Note: the PDK is modified. The flow below ran on IHP SG13G2 with a modified .lib file, in which the cells' delays, pin capacitances and power were randomly rescaled. The results are therefore not those of the original IHP SG13G2. The other PDK files (.lef, .gds, wire RC) are unchanged.

File: src/rtl/ilv_pkg.sv
// Shared constants and types for the 802.11a interleaver bank controller.
// Rate codes, modulation encoding, pairs per symbol and read-FSM states.
package ilv_pkg;

   localparam logic [3:0] RATE_6  = 4'b1101;
   localparam logic [3:0] RATE_9  = 4'b1111;
   localparam logic [3:0] RATE_12 = 4'b0101;
   localparam logic [3:0] RATE_18 = 4'b0111;
   localparam logic [3:0] RATE_24 = 4'b1001;
   localparam logic [3:0] RATE_36 = 4'b1011;
   localparam logic [3:0] RATE_48 = 4'b0001;
   localparam logic [3:0] RATE_54 = 4'b0011;

   typedef enum logic [1:0] {
      MOD_BPSK  = 2'd0,
      MOD_QPSK  = 2'd1,
      MOD_16QAM = 2'd2,
      MOD_64QAM = 2'd3
   } mod_e;

   localparam logic [7:0] NPAIR_BPSK  = 8'd24;
   localparam logic [7:0] NPAIR_QPSK  = 8'd48;
   localparam logic [7:0] NPAIR_16QAM = 8'd96;
   localparam logic [7:0] NPAIR_64QAM = 8'd144;

   typedef enum logic {
      RD_IDLE = 1'b0,
      RD_READ = 1'b1
   } rd_state_e;

endpackage

File: src/rtl/ilv_rate_decode.sv
// Combinational RATE code decoder: legality, modulation and pairs per symbol.
// Every code outside the eight 802.11a rates is reported as illegal.
module ilv_rate_decode
   import ilv_pkg::*;
(
   input  logic [3:0] i_rate,
   output logic       o_legal,
   output mod_e       o_mod,
   output logic [7:0] o_npair
);

   always_comb begin
      o_legal = 1'b1;
      o_mod   = MOD_BPSK;
      o_npair = NPAIR_BPSK;
      case (i_rate)
         RATE_6, RATE_9: begin
            o_mod   = MOD_BPSK;
            o_npair = NPAIR_BPSK;
         end
         RATE_12, RATE_18: begin
            o_mod   = MOD_QPSK;
            o_npair = NPAIR_QPSK;
         end
         RATE_24, RATE_36: begin
            o_mod   = MOD_16QAM;
            o_npair = NPAIR_16QAM;
         end
         RATE_48, RATE_54: begin
            o_mod   = MOD_64QAM;
            o_npair = NPAIR_64QAM;
         end
         default: begin
            o_legal = 1'b0;
         end
      endcase
   end

endmodule

File: src/rtl/ilv_bank_ctrl.sv
// Ping-pong bank controller between the convolutional encoder and the
// interleaver permutation stage; one bank fills while the other is read.
module ilv_bank_ctrl
   import ilv_pkg::*;
#(
   parameter int ADDR_W = 8
)
(
   input  logic              clk,
   input  logic              reset,
   input  logic [3:0]        rate,
   input  logic              in_valid,
   output logic              in_ready,
   output logic              wr_en,
   output logic              wr_bank,
   output logic [ADDR_W-1:0] wr_addr,
   output logic              rd_en,
   output logic              rd_bank,
   output logic [ADDR_W-1:0] rd_addr,
   output logic [1:0]        rd_mod,
   output logic              out_valid,
   output logic              sym_start,
   output logic              rate_err
);

   localparam logic [ADDR_W-1:0] ONE = ADDR_W'(1);

   logic              w_legal;
   mod_e              w_dec_mod;
   logic [7:0]        w_dec_npair;

   logic              r_wb;
   logic              r_rb;
   logic [1:0]        r_full;
   mod_e              r_mod   [2];
   logic [ADDR_W-1:0] r_npair [2];
   logic [ADDR_W-1:0] r_wcnt;
   logic [ADDR_W-1:0] r_rcnt;
   rd_state_e         r_state;
   logic              r_out_valid;
   logic              r_sym_start;

   rd_state_e         w_next;
   logic [1:0]        w_full_nxt;
   logic              w_wr_first;
   logic [ADDR_W-1:0] w_wr_npair;
   logic              w_wr_last;
   logic              w_reading;
   logic              w_rd_last;
   logic              w_bank_busy;
   logic              w_ready;
   logic              w_xfer;
   logic              w_set;
   logic              w_other_full;

   ilv_rate_decode u_dec (
      .i_rate  (rate),
      .o_legal (w_legal),
      .o_mod   (w_dec_mod),
      .o_npair (w_dec_npair)
   );

   // The first pair of a symbol uses the live decode; later pairs the latched size.
   assign w_wr_first = (r_wcnt == '0);
   assign w_wr_npair = w_wr_first ? ADDR_W'(w_dec_npair) : r_npair[r_wb];
   assign w_wr_last  = (r_wcnt == w_wr_npair - ONE);

   assign w_reading  = (r_state == RD_READ);
   assign w_rd_last  = w_reading && (r_rcnt == r_npair[r_rb] - ONE);

   // A bank whose last pair is read this cycle may take its first new pair.
   assign w_bank_busy = r_full[r_wb] && !(w_rd_last && (r_rb == r_wb));
   assign w_ready     = !reset && !w_bank_busy && (!w_wr_first || w_legal);
   assign w_xfer      = in_valid && w_ready;
   assign w_set       = w_xfer && w_wr_last;
   assign w_other_full = r_full[~r_rb] || (w_set && (r_wb != r_rb));

   always_comb begin
      w_full_nxt = r_full;
      if (w_rd_last) w_full_nxt[r_rb] = 1'b0;
      if (w_set)     w_full_nxt[r_wb] = 1'b1;
   end

   always_comb begin
      w_next = r_state;
      case (r_state)
         RD_IDLE: if (r_full[r_rb]) w_next = RD_READ;
         RD_READ: if (w_rd_last && !w_other_full) w_next = RD_IDLE;
         default: w_next = RD_IDLE;
      endcase
   end

   always_ff @(posedge clk) begin
      if (reset) begin
         r_state     <= RD_IDLE;
         r_wb        <= 1'b0;
         r_rb        <= 1'b0;
         r_full      <= 2'b00;
         r_mod[0]    <= MOD_BPSK;
         r_mod[1]    <= MOD_BPSK;
         r_npair[0]  <= '0;
         r_npair[1]  <= '0;
         r_wcnt      <= '0;
         r_rcnt      <= '0;
         r_out_valid <= 1'b0;
         r_sym_start <= 1'b0;
      end else begin
         r_state     <= w_next;
         r_full      <= w_full_nxt;
         r_out_valid <= w_reading;
         r_sym_start <= w_reading && (r_rcnt == '0);
         if (w_xfer) begin
            if (w_wr_first) begin
               r_mod[r_wb]   <= w_dec_mod;
               r_npair[r_wb] <= ADDR_W'(w_dec_npair);
            end
            if (w_wr_last) begin
               r_wcnt <= '0;
               r_wb   <= ~r_wb;
            end else begin
               r_wcnt <= r_wcnt + ONE;
            end
         end
         if (w_reading) begin
            if (w_rd_last) begin
               r_rcnt <= '0;
               r_rb   <= ~r_rb;
            end else begin
               r_rcnt <= r_rcnt + ONE;
            end
         end
      end
   end

   assign in_ready  = w_ready;
   assign wr_en     = w_xfer;
   assign wr_bank   = r_wb && !reset;
   assign wr_addr   = reset ? '0 : r_wcnt;
   assign rd_en     = w_reading && !reset;
   assign rd_bank   = r_rb && !reset;
   assign rd_addr   = reset ? '0 : r_rcnt;
   assign rd_mod    = reset ? 2'b00 : 2'(r_mod[r_rb]);
   assign out_valid = r_out_valid && !reset;
   assign sym_start = r_sym_start && !reset;
   assign rate_err  = !reset && in_valid && w_wr_first && !w_legal && !w_bank_busy;

endmodule

File: config.mk
export PLATFORM = ihp-sg13g2
export DESIGN_NAME = ilv_bank_ctrl
export DESIGN_NICKNAME = d
export VERILOG_FILES = /design/src/rtl/ilv_pkg.sv /design/src/rtl/ilv_rate_decode.sv /design/src/rtl/ilv_bank_ctrl.sv
export SDC_FILE = /design/constraint.sdc
export NUM_CORES = 1
export LEC_CHECK = 0
export ABC_AREA = 1
export BUFFER_PORTS_ARGS = -buffer_cell sg13g2_buf_2
export CAP_MARGIN = 20
export CORE_ASPECT_RATIO = 0.5
export CORE_UTILIZATION = 45
export CTS_BUF_LIST = sg13g2_buf_8
export DETAILED_ROUTE_END_ITERATION = 10
export LIB_FILES = /design/modified/sg13g2_stdcell_typ_1p20V_25C.lib
export SLEW_MARGIN = 20
export SYNTH_ARGS = -nofsm -noshare
export SYNTH_HDL_FRONTEND = slang
export SYNTH_SLANG_ARGS = --single-unit
File: constraint.sdc
create_clock -name clk -period 3.3 [get_ports clk]
set_input_delay 0.33 -clock clk [delete_from_list [all_inputs] [get_ports clk]]
set_output_delay 0.33 -clock clk [all_outputs]
set_load 0.01 [all_outputs]
File: ihp-sg13g2_excerpts/config.mk
# From ihp-sg13g2/config.mk (excerpt)
# A value set with ?= is a default, which the design's own settings replace.
export DONT_USE_CELLS += \
sg13g2_lgcp_1 \
sg13g2_sighold \
sg13g2_slgcp_1 \
sg13g2_dfrbp_2
export MIN_ROUTING_LAYER    ?= Metal2
export MAX_ROUTING_LAYER    ?= Metal5
File: ihp-sg13g2_excerpts/tech.lef
# From ihp-sg13g2/lef/sg13g2_tech.lef (excerpt)
LAYER Metal2
  TYPE ROUTING ;
  DIRECTION VERTICAL ;
  PITCH 0.48 ;
  WIDTH 0.20 ;
END Metal2
LAYER Metal3
  TYPE ROUTING ;
  DIRECTION HORIZONTAL ;
  PITCH 0.42 ;
  WIDTH 0.20 ;
END Metal3
LAYER Metal4
  TYPE ROUTING ;
  DIRECTION VERTICAL ;
  PITCH 0.48 ;
  WIDTH 0.20 ;
END Metal4
LAYER Metal5
  TYPE ROUTING ;
  DIRECTION HORIZONTAL ;
  PITCH 0.42 ;
  WIDTH 0.20 ;
END Metal5
# From ihp-sg13g2/lef/sg13g2_stdcell.lef (excerpt)
SITE CoreSite
  CLASS CORE ;
  SIZE 0.48 BY 3.78 ;
END CoreSite
File: ihp-sg13g2_excerpts/setRC.tcl
# From ihp-sg13g2/setRC.tcl (excerpt)
# kohm/um and pF/um, for estimates until the routed wires are extracted.
set_layer_rc -layer Metal2 -resistance 2.53519E-03 -capacitance 1.69121E-04
set_layer_rc -layer Metal3 -resistance 1.54329E-03 -capacitance 1.82832E-04
set_layer_rc -layer Metal4 -resistance 6.31424E-04 -capacitance 1.66454E-04
set_layer_rc -layer Metal5 -resistance 6.84051E-04 -capacitance 8.57431E-05
set_wire_rc -signal -resistance 2.07259E-03 -capacitance 1.73072E-04
set_wire_rc -clock -resistance 2.48603E-03 -capacitance 1.44812E-04
File: ihp-sg13g2_excerpts/modified/cells.lib
/* modified .lib (not the original values) */
/* An excerpt, not the whole library; the values are the modified ones that the flow read. Cells:
   for some kinds of gate, the type with the most instances after synthesis (run 1). Some cells of
   the worst setup path after layout (run 1) are included. Some of that path's arcs have their delay
   table, with only the index points near the path's slews and loads. The other tables are samples,
   cut to their first index points. Everything else is left out. */
/* /design/modified/sg13g2_stdcell_typ_1p20V_25C.lib (modified) */
library (sg13g2_stdcell_typ_1p20V_25C) {
  delay_model : table_lookup;
  capacitive_load_unit (1,pf);
  leakage_power_unit : "1pW";
  time_unit : "1ns";
  voltage_unit : "1V";
  input_threshold_pct_fall : 50;
  input_threshold_pct_rise : 50;
  nom_voltage : 1.2;
  output_threshold_pct_fall : 50;
  output_threshold_pct_rise : 50;
  slew_lower_threshold_pct_fall : 20;
  slew_lower_threshold_pct_rise : 20;
  slew_upper_threshold_pct_fall : 80;
  slew_upper_threshold_pct_rise : 80;
  power_lut_template (POWER_7x7ds1) {
    variable_1 : input_transition_time;
    variable_2 : total_output_net_capacitance;
  }
  lu_table_template (TIMING_DELAY_7x7ds1) {
    variable_1 : input_net_transition;
    variable_2 : total_output_net_capacitance;
  }
  power_lut_template (passive_POWER_7x1ds1) {
    variable_1 : input_transition_time;
  }
  cell (sg13g2_a21oi_1) {
    area : 9.072;
    cell_leakage_power : 57.2385;
    pin (Y) {
      direction : "output";
      function : "!((A1*A2)+B1)";
      timing () {
        related_pin : "A1";
        timing_sense : negative_unate;
        timing_type : combinational;
        cell_rise (TIMING_DELAY_7x7ds1) {
          index_1 ("0.0186, 0.0966, 0.174");
          index_2 ("0.001, 0.0234");
          values ( \
            "0.0516012, 0.196573", \
            "0.0799126, 0.232278", \
            "0.0954103, 0.262297" \
          );
        }
      }
    }
    pin (A1) {
      direction : "input";
      capacitance : 0.00313448;
      rise_capacitance : 0.00310536;
      fall_capacitance : 0.0031636;
    }
    pin (A2) {
      direction : "input";
      capacitance : 0.00317147;
      rise_capacitance : 0.00321965;
      fall_capacitance : 0.00312329;
    }
    pin (B1) {
      direction : "input";
      capacitance : 0.00299342;
      rise_capacitance : 0.00306675;
      fall_capacitance : 0.0029201;
    }
  }
  cell (sg13g2_and3_1) {
    area : 12.7008;
    cell_leakage_power : 126.129;
    pin (X) {
      direction : "output";
      function : "(A*B*C)";
      timing () {
        related_pin : "A";
        timing_sense : positive_unate;
        timing_type : combinational;
        cell_rise (TIMING_DELAY_7x7ds1) {
          index_1 ("0.0186, 0.0966");
          index_2 ("0.001, 0.0234, 0.039");
          values ( \
            "0.0764153, 0.140682, 0.17805", \
            "0.103445, 0.168145, 0.205759" \
          );
        }
      }
    }
    pin (A) {
      direction : "input";
      capacitance : 0.00291608;
      rise_capacitance : 0.00290789;
      fall_capacitance : 0.00292425;
    }
    pin (B) {
      direction : "input";
      capacitance : 0.00289157;
      rise_capacitance : 0.00294001;
      fall_capacitance : 0.00284313;
    }
    pin (C) {
      direction : "input";
      capacitance : 0.00290085;
      rise_capacitance : 0.0029631;
      fall_capacitance : 0.0028386;
    }
  }
  cell (sg13g2_buf_1) {
    area : 7.2576;
    cell_leakage_power : 82.7377;
    pin (X) {
      direction : "output";
      function : "A";
      timing () {
        related_pin : "A";
        timing_sense : positive_unate;
        timing_type : combinational;
        cell_rise (TIMING_DELAY_7x7ds1) {
          index_1 ("0.0186, 0.0966, 0.174");
          index_2 ("0.001, 0.0234");
          values ( \
            "0.0323056, 0.0749548", \
            "0.0539333, 0.0969982", \
            "0.0674622, 0.111006" \
          );
        }
      }
    }
    pin (A) {
      direction : "input";
      capacitance : 0.00190125;
      rise_capacitance : 0.00192589;
      fall_capacitance : 0.0018766;
    }
  }
  cell (sg13g2_dfrbpq_1) {
    area : 48.9888;
    cell_leakage_power : 250.153;
    pin (Q) {
      direction : "output";
      function : "IQ";
      timing () {
        related_pin : "CLK";
        timing_sense : non_unate;
        timing_type : rising_edge;
        cell_fall (TIMING_DELAY_7x7ds1) {
          index_1 ("0.0186, 0.0966");
          index_2 ("0.001, 0.0234, 0.039");
          values ( \
            "0.148114, 0.200753, 0.233982", \
            "0.184218, 0.236979, 0.270339" \
          );
        }
      }
    }
    pin (CLK) {
      direction : "input";
      capacitance : 0.00224344;
      rise_capacitance : 0.00240517;
      fall_capacitance : 0.00205475;
      internal_power () {
        rise_power (passive_POWER_7x1ds1) {
          index_1 ("0.0186, 0.0966, 0.174");
          values ( \
            "0.0122619, 0.0118332, 0.0118625" \
          );
        }
      }
    }
    pin (D) {
      direction : "input";
      capacitance : 0.00114989;
      rise_capacitance : 0.00114172;
      fall_capacitance : 0.00115807;
    }
    pin (RESET_B) {
      direction : "input";
      capacitance : 0.00412019;
      rise_capacitance : 0.00412824;
      fall_capacitance : 0.00411349;
    }
    ff (IQ,IQN) {
      clear : "RESET_B'";
      clocked_on : "CLK";
      next_state : "D";
    }
  }
  cell (sg13g2_inv_1) {
    area : 5.4432;
    cell_leakage_power : 51.0326;
    pin (Y) {
      direction : "output";
      function : "!(A)";
      timing () {
        related_pin : "A";
        timing_sense : negative_unate;
        timing_type : combinational;
        cell_rise (TIMING_DELAY_7x7ds1) {
          index_1 ("0.0966, 0.174");
          index_2 ("0.001, 0.0234");
          values ( \
            "0.0298751, 0.0955342", \
            "0.0370945, 0.120773" \
          );
        }
      }
    }
    pin (A) {
      direction : "input";
      capacitance : 0.00232263;
      rise_capacitance : 0.00236455;
      fall_capacitance : 0.00228073;
    }
  }
  cell (sg13g2_nand2_1) {
    area : 7.2576;
    cell_leakage_power : 34.1232;
    pin (Y) {
      direction : "output";
      function : "!(A*B)";
      timing () {
        related_pin : "A";
        timing_sense : negative_unate;
        timing_type : combinational;
        cell_fall (TIMING_DELAY_7x7ds1) {
          index_1 ("0.0186, 0.0966");
          index_2 ("0.001, 0.0234");
          values ( \
            "0.0283403, 0.116693", \
            "0.0497553, 0.155663" \
          );
        }
      }
      internal_power () {
        related_pin : "B";
        rise_power (POWER_7x7ds1) {
          index_1 ("0.0186, 0.0966, 0.174");
          index_2 ("0.001, 0.0234");
          values ( \
            "0.00237851, 0.00255841", \
            "0.00219249, 0.00239242", \
            "0.00233435, 0.00231723" \
          );
        }
      }
    }
    pin (A) {
      direction : "input";
      capacitance : 0.00251076;
      rise_capacitance : 0.00254705;
      fall_capacitance : 0.00247447;
    }
    pin (B) {
      direction : "input";
      capacitance : 0.00259096;
      rise_capacitance : 0.00269355;
      fall_capacitance : 0.00248837;
    }
  }
  cell (sg13g2_nand3_1) {
    area : 9.072;
    pin (Y) {
      direction : "output";
      function : "!(A*B*C)";
      timing () {
        related_pin : "A";
        timing_sense : negative_unate;
        timing_type : combinational;
        cell_fall (TIMING_DELAY_7x7ds1) {
          index_1 ("0.0186, 0.0966, 0.174");
          index_2 ("0.0234, 0.039, 0.0648");
          values ( \
            "0.169428, 0.256908, 0.401298", \
            "0.204056, 0.292034, 0.436768", \
            "0.237189, 0.326908, 0.471913" \
          );
        }
      }
    }
    pin (A) {
      direction : "input";
      capacitance : 0.0025054;
      rise_capacitance : 0.00253669;
      fall_capacitance : 0.00247411;
    }
    pin (B) {
      direction : "input";
      capacitance : 0.00261826;
      rise_capacitance : 0.00270997;
      fall_capacitance : 0.00252654;
    }
    pin (C) {
      direction : "input";
      capacitance : 0.00259188;
      rise_capacitance : 0.00269722;
      fall_capacitance : 0.00248654;
    }
  }
  cell (sg13g2_nor2_1) {
    area : 7.2576;
    cell_leakage_power : 50.5833;
    pin (Y) {
      direction : "output";
      function : "!(A+B)";
      timing () {
        related_pin : "A";
        timing_sense : negative_unate;
        timing_type : combinational;
        cell_fall (TIMING_DELAY_7x7ds1) {
          index_1 ("0.174, 0.3294");
          index_2 ("0.001, 0.0234");
          values ( \
            "0.0638524, 0.152299", \
            "0.0832232, 0.203568" \
          );
        }
      }
    }
    pin (A) {
      direction : "input";
      capacitance : 0.00291905;
      rise_capacitance : 0.00289169;
      fall_capacitance : 0.00294641;
    }
    pin (B) {
      direction : "input";
      capacitance : 0.0028023;
      rise_capacitance : 0.00287306;
      fall_capacitance : 0.00273153;
    }
  }
  cell (sg13g2_o21ai_1) {
    area : 9.072;
    cell_leakage_power : 53.1888;
    pin (Y) {
      direction : "output";
      function : "!((A1+A2)*B1)";
      timing () {
        related_pin : "A2";
        timing_sense : negative_unate;
        timing_type : combinational;
        cell_rise (TIMING_DELAY_7x7ds1) {
          index_1 ("0.0186, 0.0966");
          index_2 ("0.0234, 0.039");
          values ( \
            "0.151455, 0.226615", \
            "0.176394, 0.251801" \
          );
        }
      }
      internal_power () {
        related_pin : "B1";
        rise_power (POWER_7x7ds1) {
          index_1 ("0.0186, 0.0966, 0.174");
          index_2 ("0.001, 0.0234, 0.039");
          values ( \
            "0.0021922, 0.00285698, 0.00284711", \
            "0.00199367, 0.00255146, 0.0026019", \
            "0.00218561, 0.00236421, 0.00254071" \
          );
        }
      }
    }
    pin (A1) {
      direction : "input";
      capacitance : 0.00286582;
      rise_capacitance : 0.00294455;
      fall_capacitance : 0.00278708;
    }
    pin (A2) {
      direction : "input";
      capacitance : 0.00283951;
      rise_capacitance : 0.00299841;
      fall_capacitance : 0.00268061;
    }
    pin (B1) {
      direction : "input";
      capacitance : 0.00272819;
      rise_capacitance : 0.00280468;
      fall_capacitance : 0.00265169;
    }
  }
  cell (sg13g2_tiehi) {
    area : 7.2576;
    cell_leakage_power : 26.7104;
    pin (L_HI) {
      direction : "output";
      function : "1";
    }
  }
  cell (sg13g2_xnor2_1) {
    area : 14.5152;
    cell_leakage_power : 134.389;
    pin (Y) {
      direction : "output";
      function : "!(A^B)";
      timing () {
        related_pin : "A";
        timing_sense : non_unate;
        timing_type : combinational;
        cell_rise (TIMING_DELAY_7x7ds1) {
          index_1 ("0.0186, 0.0966");
          index_2 ("0.001, 0.0234, 0.039");
          values ( \
            "0.0451488, 0.154724, 0.229368", \
            "0.0680084, 0.181424, 0.25637" \
          );
        }
      }
    }
    pin (A) {
      direction : "input";
      capacitance : 0.00618397;
      rise_capacitance : 0.00622048;
      fall_capacitance : 0.00614746;
    }
    pin (B) {
      direction : "input";
      capacitance : 0.00559714;
      rise_capacitance : 0.00562057;
      fall_capacitance : 0.00557371;
    }
  }
}
# results with the modified .lib
# The excerpt's cells in the synthesized netlist (run 1)
# synth_cells_by_type
lib_cell	count	total_area_um2
nand2_1	78	566.1
inv_1	74	402.8
o21ai_1	58	526.2
nor2_1	46	333.8
dfrbpq_1	39	1910.6
nand3_1	24	217.7
xnor2_1	13	188.7
a21oi_1	8	72.6
buf_1	7	50.8
and3_1	2	25.4
tiehi	1	7.3
other types (13)	34	355.6
all cells	384	4657.6

# Worst setup path after layout (run 1), arc by arc
# Extracted parasitics: loads include the wires, and delays are computed at the effective capacitance, not at the whole load.
# layout_launch
kind	register -> register
launch_clock_arrival_ns	0.0977
# layout_arcs
lib_cell	pins	edge_in_out	wire_delay_in_ns	input_slew_ns	load_pF	cell_delay_ns	t_out_ns
dfrbpq_1	CLK -> Q	rise -> fall	0.0000	0.0148	0.0226	0.1969	0.2946
nor2_1	A -> Y	fall -> rise	0.0003	0.0734	0.0030	0.0679	0.3627
nand2_1	A -> Y	rise -> fall	0.0000	0.0493	0.0202	0.1182	0.4810
inv_1	A -> Y	fall -> rise	0.0003	0.1190	0.0088	0.0566	0.5379
nand2_2	B -> Y	rise -> fall	0.0001	0.0449	0.0265	0.0934	0.6314
o21ai_1	A2 -> Y	fall -> rise	0.0001	0.0842	0.0285	0.1970	0.8285
nor2_1	A -> Y	rise -> fall	0.0003	0.2133	0.0067	0.0935	0.9223
nand2_1	A -> Y	fall -> rise	0.0000	0.0618	0.0111	0.0644	0.9867
nand2_1	A -> Y	rise -> fall	0.0001	0.0607	0.0034	0.0506	1.0374
nand2_1	A -> Y	fall -> rise	0.0000	0.0366	0.0031	0.0320	1.0694
nand2_1	A -> Y	rise -> fall	0.0000	0.0299	0.0043	0.0447	1.1141
nor2_1	A -> Y	fall -> rise	0.0000	0.0351	0.0064	0.0759	1.1901
nand3_1	A -> Y	rise -> fall	0.0000	0.0677	0.0347	0.2543	1.4444
nor3_1	B -> Y	fall -> rise	0.0002	0.2809	0.0118	0.2298	1.6743
nor3_1	B -> Y	rise -> fall	0.0001	0.2047	0.0020	0.0766	1.7511
# layout_path_end
t_arrival_ns	1.7511
required_time_ns	3.2783
setup_slack_ns	1.5272

# results with the modified .lib
==> results of run 1 <==
[final timing paths]
check | endpoint | cells after the start | from | slack, ns
worst max-delay path | r_wb$_SDFFE_PP0P_ | 14 | r_wcnt[5]$_SDFFE_PP0P_ | 1.53
worst min register to register | r_mod[1][0]$_SDFFCE_PN0P_ | 2 | r_mod[1][0]$_SDFFCE_PN0P_ | 0.26
worst max register to register | r_wb$_SDFFE_PP0P_ | 14 | r_wcnt[5]$_SDFFE_PP0P_ | 1.53
worst min-delay path | r_mod[1][0]$_SDFFCE_PN0P_ | 2 | r_mod[1][0]$_SDFFCE_PN0P_ | 0.26
[worst max-delay path: cells and delay by family, from the launching register on]
kind | cells | cell delay, ns
and+or+nand+nor | 12 | 1.19
AOI/OAI and AO/OA | 1 | 0.20
DFF | 1 | 0.20
buffers and inverters | 1 | 0.06
[sequential cells by signal, indices dropped and copies added (netlist names), named ones only]
| register | count |
|---|---|
| r_sym_start | 1 |
| r_rb | 1 |
| r_npair | 10 |
| r_wcnt | 8 |
| r_wb | 1 |
| r_state | 1 |
| r_out_valid | 1 |
| r_mod | 4 |
| r_full | 2 |
| r_rcnt | 8 |
[cell usage after synthesis (all sizes together)]
cell    number  area (um^2)
a21o         1         12.7
a21oi        8         72.6
and3         2         25.4
buf         10         88.9
dfrbpq      39         1910
inv         77          425
nand2       85          642
nand2b       4         36.3
nand3       24          218
nand4        4         43.5
nor2        48          356
nor2b        2         18.1
nor3         6         61.7
nor4         1         10.9
o21ai       58          526
tiehi        1         7.26
xnor2       13          189
xor2         1         14.5
[cells in the final DEF (no fill, tap or decap), drive strengths merged]
cell type and count:
nor4 1, inv 78, nor2b 2, a21oi 8, nand4 4, buf 51, a21o 1, tiehi 39
nor2 48, xor2 1, dfrbpq 39, o21ai 58, nand2 85, and3 2, xnor2 13, nand2b 4
nand3 24, nor3 6
[stage by stage]
step | utilization [%] | power (mW) | hold slack, ns
2_1_floorplan | - | 0.788 | 0.237
3_3_place_gp | 53.3 | 0.806 | 0.250
3_5_place_dp | 53.3 | 0.808 | 0.257
4_1_cts | 55.5 | 1.22 | 0.264
5_1_grt | 55.5 | 1.25 | 0.273
6_report | 55.5 | 1.21 | 0.258
[cell type report]
cell class / instances / area [um^2]
inverter: 77 / 425
fill: 593 / 4340
tie: 39 / 283
sequential: 39 / 1910
clock inverter: 1 / 5.44
timing repair buffer: 42 / 361
multi-input combinational: 257 / 2230
clock buffer: 9 / 212
[logic make-up after synthesis]
group	Yosys count	share of synthesized area [%]
buffers and inverters	87	11.0
DFF	39	41.0
xor gates and xnor gates	14	4.36
other	1	0.156
and+or+nand+nor	176	30.3
AOI/OAI and AO/OA	67	13.1
[where the power goes]
group | total (mW) | switching (mW) | internal [mW]
sequential | 0.722 | 0.00166 | 0.721
clock | 0.403 | 0.111 | 0.292
combinational | 0.0833 | 0.0490 | 0.0343
[routing by layer]
metal | vias to the layer above | GRT usage [%] | share of wire (%)
Metal1 | 1342 | - | -
Metal2 | 1049 | 14.6 | 50
Metal3 | 27 | 11.0 | 49
Metal4 | 0 | 0 | 1.1
Metal5 | - | 0 | 0
==> results.txt, run 1 <==
IO Port Bufs -> 31
LEAKAGE -> 139 nW
final hold violation count -> 0
WL Metal2 -> 4.18 mm
syn avg cell area -> 12.1 um^2
drt first pass iters -> 4
CORE AREA -> 9770 um^2
Syn Inst Count -> 384
startpoint type of the worst setup path -> flop
WP data required -> 3.28 ns
final slew viol count -> 0
setup tns final -> 0 ns
worst-skew pair later-pin latency -> 0.10 ns
pre-CTS setup slack -> 1.46 ns
Post-CTS Setup Repair Bufs -> 0
Nets -> 472
share of cells above drive strength 1 -> 11.4%
clock-pin slew on the worst setup and hold paths -> 0.02 ns
Post-Route WL -> 8.36 mm
die height -> 107 um
Worst IR Drop VDD -> 0.00825 V
final setup fails -> 0
chip width -> 179 um
clk sinks -> 39
CP most frequent cell -> nand2_1
H-tree depth -> 3
n_taps -> 0
Max-cap violations -> 0
Placed Instances -> 454
Starting Density -> 47.7%
skew final -> 0.00315 ns
PwrDens -> 223 nW/um^2
Worst Path Arrival -> 1.75 ns
TritonCTS Buffers -> 9
post-synthesis cell type count -> 24
Area Overhead vs Synth -> 16.4%
slowest cell delay on critical path -> 0.25 ns
max-fanout violation count -> 0
worst min-delay path category -> flop to flop
detailed placement HPWL -> 6.76 mm
Max Clk Rate -> 564 MHz
first-pass GRT wire length -> 14.0 mm
RSZ-0062 raised after global routing -> false
DR WL Metal3 -> 4.09 mm
synth warn -> 1
I/O pin count -> 33
Cell Area, Synth -> 4660 um^2
antenna violations before repair -> 0
Final ANT Viol Nets -> 0
fin cells -> 464
largest net degree at the start of global routing -> 9
detailed-route DRC error count -> 0
status -> completed
Via Count -> 2,418
FP Rows -> 18
Crit. End Element -> flop
all-layer global routing usage -> 6.31%
worst setup margin -> 1.53 ns
Die Area -> 19,100 um^2
Period Utilization, post-route -> 53.7%
Setup CP Type -> flop to flop
total grt overflow -> 0
area of placed instances -> 5210 um^2
Yosys reg bits -> 39
crit path cell chain -> nor2_1 > nand2_1 > inv_1 > nand2_2 > o21ai_1 > nor2_1 > nand2_1 > nand2_1 > nand2_1 > nand2_1 > nor2_1 > nand3_1 > nor3_1 > nor3_1
worst slew pin tran -> 0.297 ns
Crit-path slowest cell -> nand3_1
initial drt markers -> 156
root buf cell -> buf_8
cell area after layout -> 5420 um^2
vias in the first global route -> 2,434
Final min period -> 1.77 ns
critical path peak fanout -> 7
gp weighted congestion -> 0.464
worst-case clock buffer depth -> 2
DR WL/cell -> 18.0 um
post_cts resized -> 0
via/cell ratio -> 5.21
number of inserted diodes -> 0
max_slew headroom -> 88.2%
post-synthesis sequential area ratio -> 41.0%
post-cts hold buffer count -> 0
WL Metal4 -> 94 um
CTS tree -> built
Power figures use the tool's default switching activity.
==> run 2, diff against run 1 <==
ABC_AREA = 0   (was 1)
PLACE_DENSITY = 0.67   (was unset)
clock period = 1.5 ns   (was 3.3 ns; I/O delays follow)
# results with the modified .lib
==> run 2 against run 1 <==
Against the previous run:
- hold slack improved by 0.015 ns
- critical path depth is 4 lower
- flip-flop and latch count is the same
- clock power grew 120%
- first-iteration DRC count shrank 20%
- via count up 0.66%
- combinational power rose to 3.9 times the previous value
- total power up 130%
- register-to-register slack worse by 1.5 ns
- critical endpoint is now rate_err
- largest power group unchanged
==> results.txt, run 2 <==
skew final -> 0.00237 ns
Synth area leader -> dfrbpq_1
max-fanout violation count -> 0
post-synthesis sequential area ratio -> 39.7%
most common library cell in the layout ignoring fill and taps -> buf_1
Syn Inst Count -> 311
n_taps -> 0
worst-skew pair later-pin latency -> 0.10 ns
post-cts hold buffer count -> 0
largest registers -> r_npair: 10 flops, r_rcnt: 8 flops, r_wcnt: 8 flops
IO Port Bufs -> 31
synth cell count leaders -> dfrbpq_1, nor2b_1, nor2_1
Die Area -> 19,600 um^2
first-pass GRT wire length -> 14.8 mm
Top reg by flops -> r_npair
die height -> 108 um
drt first pass iters -> 4
LEAKAGE -> 139 nW
worst-case clock buffer depth -> 2
Yosys top cell area share -> 39.7%
clock-pin slew on the worst setup and hold paths -> 0.02 ns
vias in the first global route -> 2,428
largest net degree at the start of global routing -> 9
GRT Metal3 Usage -> 11.2%
Cell Area, Synth -> 4820 um^2
max_slew headroom -> 89.7%
worst min-delay path category -> flop to flop
cell area after layout -> 6000 um^2
Max-cap violations -> 0
startpoint type of the worst setup path -> flop
total grt overflow -> 0
Via Count -> 2,434
status -> completed
synth top area cells -> dfrbpq_1, mux2_1, nor2b_1, xnor2_1, nor2_1
Period Utilization, post-route -> 98.0%
Worst Path Arrival -> 1.32 ns
Area Overhead vs Synth -> 24.5%
gp weighted congestion -> 0.527
final slew viol count -> 0
Nets -> 449
Post-Route WL -> 9.45 mm
commonest non-fill, non-tap cells in the layout -> buf_1, buf_2, tiehi
area of placed instances -> 5460 um^2
syn avg cell area -> 15.5 um^2
number of inserted diodes -> 0
root buf cell -> buf_8
FP Rows -> 18
Most used DFF post-synth -> dfrbpq_1
Yosys reg bits -> 39
CTS tree -> built
antenna violations before repair -> 0
Placed Instances -> 407
post-synthesis cell type count -> 33
worst slew pin tran -> 0.259 ns
Setup CP Type -> flop to output port
synth warn -> 1
H-tree depth -> 3
WP data required -> 1.35 ns
hold slack -> 0.273 ns
Worst IR Drop VDD -> 0.00470 V
I/O pin count -> 33
chip width -> 181 um
Final ANT Viol Nets -> 0
TritonCTS Buffers -> 9
fin cells -> 441
final setup fails -> 0
clk sinks -> 39
via/cell ratio -> 5.52
pre-CTS setup slack -> -0.0551 ns
Starting Density -> 48.5%
CORE AREA -> 9930 um^2
grt Metal2 use -> 15.3%
final hold violation count -> 0
worst setup margin -> 0.0299 ns
Metal4 Track Usage GR -> 0%
Max Clk Rate -> 680 MHz
PwrDens -> 470 nW/um^2
Crit. End Element -> output port
critical path peak fanout -> 6
all-layer global routing usage -> 6.52%
grt peak-use layer -> Metal2
most common cell in the netlist -> dfrbpq_1
RSZ-0062 raised after global routing -> true
detailed-route DRC error count -> 0
Final min period -> 1.47 ns
detailed placement HPWL -> 7.27 mm
share of cells above drive strength 1 -> 17.2%
max reg flops -> 10
initial drt markers -> 125
DR WL/cell -> 21.4 um
## run 2: cell types whose count changed after synthesis, moves of 17 or more
cell / change
o21ai_1: -44
inv_1: -63
nor2_1: -17
nor2b_1: +34
mux2_1: +26
nand2_1: -62
## run 2: cells by family after synthesis
group                  Yosys count  synth area share [%]
AND/OR/NAND/NOR                149                  27.9
AO/OA/AOI/OAI                   39                  8.17
flip-flops                      39                  39.7
buffers and inverters           32                  6.74
multiplexers                    26                  9.80
XOR/XNOR                        25                  7.54
other                            1                 0.151
## run 2: worst max-delay path: stages, from the launching register on
cell	delay [ns]
dfrbpq_2	0.20
mux2_1	0.18
xnor2_1	0.12
and2_1	0.10
a221oi_1	0.08
buf_2	0.08
o21ai_1	0.10
buf_2	0.09
nand2_2	0.06
nor4_2	0.13
buf_2	0.08
## run 2: layout make-up
cell class / count / area, um^2
clock buffers: 9 / 212
clock inverters: 1 / 5.44
fillers: 539 / 3930
inverters: 11 / 61.7
multi-input cells: 239 / 2650
flip-flops and latches: 39 / 1920
tie cells: 39 / 283
repair buffers: 103 / 862
## run 2: what timing repair did
item | CTS | global route
setup buffers | 7 | 18
gates resized for setup | 9 | 22
endpoints found under the setup margin | 14 | 30
pin swaps | 7 | 19
## run 2: metal layers
layer	routed length [um]	vias to the layer above
Metal1	-	1315
Metal2	4630	1054
Metal3	4490	65
Metal4	325	0
Metal5	0	-
## run 2: path summary, 6_finish.rpt
check / from / end / slack, ns / cells past startpoint
min reg2reg: r_mod[1][0]$_SDFFCE_PN0P_ / r_mod[1][0]$_SDFFCE_PN0P_ / 0.27 / 2
max reg2reg: flop / r_full[1]$_SDFF_PP0_ / 0.04 / 10
max: flop / rate_err / 0.03 / 10
min: r_mod[1][0]$_SDFFCE_PN0P_ / r_mod[1][0]$_SDFFCE_PN0P_ / 0.27 / 2
## run 2: report_power, final
part	switching, mW	internal [mW]
combinational	0.143	0.185
sequential	0.00625	1.59
clock	0.249	0.643
total	0.399	2.42
## run 2: metrics by stage
step / setup TNS, ns / util [%] / power, mW
detailed placement: -0.345 / 55.0 / 1.89
global placement: 0 / 55.0 / 1.88
finish: 0 / 60.4 / 2.82
global route: -0.360 / 60.4 / 2.92
CTS: 0 / 58.0 / 2.81
floorplan: 0 / - / 1.81
==> run 3, diff against run 2 <==
CORE_MARGIN = 24   (was unset)
PLACE_DENSITY = unset   (was 0.67)
clock period = 1.85 ns   (was 1.5 ns; I/O delays follow)
# results with the modified .lib
==> run 3 against run 2 <==
Against the previous run:
- setup slack better by 0.12 ns
- critical path depth is 2 higher
- via count is 7.3% lower
- non-clock buffer count is 42 lower
- final cell count is 9.5% lower
==> results.txt, run 3 (same netlist as run 2, synthesis figures left out) <==
Max Clk Rate -> 590 MHz
cell area after layout -> 5570 um^2
CORE AREA -> 9930 um^2
Final min period -> 1.70 ns
initial drt markers -> 158
worst-case clock buffer depth -> 2
clk sinks -> 39
startpoint type of the worst setup path -> flop
detailed-route DRC error count -> 0
LEAKAGE -> 143 nW
final core occ -> 56.1%
WP data required -> 1.66 ns
FP Rows -> 18
CTS tree -> built
Via Count -> 2,257
Worst IR Drop VDD -> 0.00553 V
first-pass GRT wire length -> 14.6 mm
total grt overflow -> 0
Period Utilization, post-route -> 91.7%
via/cell ratio -> 5.66
largest registers -> r_npair: 10 flops, r_rcnt: 8 flops, r_wcnt: 8 flops
CP most frequent cell -> buf_1
skew final -> 0.00303 ns
WL Metal2 -> 4.52 mm
detailed placement HPWL -> 7.24 mm
worst slew pin tran -> 0.243 ns
chip width -> 194 um
area of placed instances -> 5300 um^2
DR WL/cell -> 22.8 um
Post-Route WL -> 9.08 mm
number of inserted diodes -> 0
WL Metal4 -> 125 um
gp weighted congestion -> 0.502
Crit-path slowest cell -> dfrbpq_2
all-layer global routing usage -> 5.52%
Top reg by flops -> r_npair
Final ANT Viol Nets -> 0
final setup fails -> 0
final slew viol count -> 0
register area -> 1910 um^2
commonest non-fill, non-tap cells in the layout -> tiehi, dfrbpq_1, nor2b_1
vias in the first global route -> 2,331
crit path cell chain -> buf_1 > buf_1 > mux2_1 > xnor2_1 > xnor2_1 > buf_2 > nand3_1 > o21ai_1 > buf_1 > nand2_1 > nor4_2 > buf_2
post-cts hold buffer count -> 0
drt first pass iters -> 4
PwrDens -> 402 nW/um^2
antenna violations before repair -> 0
max reg flops -> 10
HP Start -> r_npair[1][6]$_SDFFCE_PN0P_
critical path peak fanout -> 8
Crit. End Element -> output port
worst-skew pair later-pin latency -> 0.10 ns
status -> completed
slowest cell delay on critical path -> 0.21 ns
final hold violation count -> 0
Starting Density -> 48.5%
Fillers -> 589
Worst Path Arrival -> 1.51 ns
Die Area -> 23,500 um^2
Area Overhead vs Synth -> 15.7%
multi-input logic area -> 2590 um^2
RSZ-0062 raised after global routing -> false
n_taps -> 0
IO Port Bufs -> 31
Setup CP Type -> flop to output port
largest net degree at the start of global routing -> 9
Buf+Inv Stages, Crit Path -> 5
Nets -> 407
clock-pin slew on the worst setup and hold paths -> 0.02 ns
max_slew headroom -> 90.3%
root buf cell -> buf_8
most common library cell in the layout ignoring fill and taps -> tiehi
CP top delay family -> buffers and inverters
I/O pin count -> 33
die height -> 121 um
share of cells above drive strength 1 -> 12.5%
DR WL Metal3 -> 4.44 mm
worst min-delay path category -> flop to flop
reg2reg start -> r_wcnt[4]$_SDFFE_PP0P_
max-fanout violation count -> 0
Max-cap violations -> 0
TritonCTS Buffers -> 9
H-tree depth -> 3
-- run 3: routing by layer --
metal	global-route usage (%)	up-vias	part of all wire, %
Metal3	9.60	34	49
Metal2	12.9	1001	50
Metal4	0	0	1.4
Metal5	0	-	0
Metal1	-	1222	-
-- run 3: final timing paths --
check | cells after the start | slack [ns] | to
worst max-delay path | 12 | 0.15 | rate_err
worst min-delay path | 2 | 0.28 | r_npair[1][6]$_SDFFCE_PN0P_
worst max register to register | 9 | 0.19 | flop
worst min register to register | 2 | 0.28 | r_npair[1][6]$_SDFFCE_PN0P_
-- run 3: final cells by class --
class | count | area share, %
multi-input cells | 239 | 46.6
flip-flops and latches | 39 | 34.3
repair buffers | 61 | 9.02
tie cells | 39 | 5.08
clock buffers | 9 | 3.81
inverters | 11 | 1.07
clock inverters | 1 | 0.0977
-- run 3: per-stage QoR --
| stage | total power, mW | setup TNS, ns | setup slack [ns] | cells | hold WS, ns |
|---|---|---|---|---|---|
| after detailed placement | 1.52 | -0.548 | -0.0832 | 386 | 0.273 |
| final | 2.24 | 0 | 0.154 | 399 | 0.275 |
| after floorplan | 1.47 | 0 | 0.342 | 349 | 0.251 |
| after global placement | 1.51 | 0 | 0.0245 | 386 | 0.265 |
| after CTS | 2.25 | 0 | 0.0458 | 398 | 0.277 |
| after global routing | 2.31 | 0 | 0.0154 | 399 | 0.287 |
-- run 3: worst reg2reg max path, stage by stage (launching register included) --
cell,delay (ns)
dfrbpq_1,0.23
nor4_1,0.21
nand2_1,0.15
buf_1,0.11
nand2b_1,0.11
a221oi_1,0.19
nor3_1,0.08
nor3_1,0.11
nand3_1,0.18
mux2_1,0.17
-- run 3: power breakdown --
group	internal, mW	switching, mW
clock	0.521	0.197
sequential	1.29	0.00754
combinational	0.118	0.105
total	1.93	0.310
-- run 3: what timing repair did --
item / in CTS / in global routing
endpoints found under the setup margin: 7 / 6
gates cloned: 0 / 0
gates resized for setup: 0 / 3
pin swaps: 0 / 1
setup buffers: 2 / 1
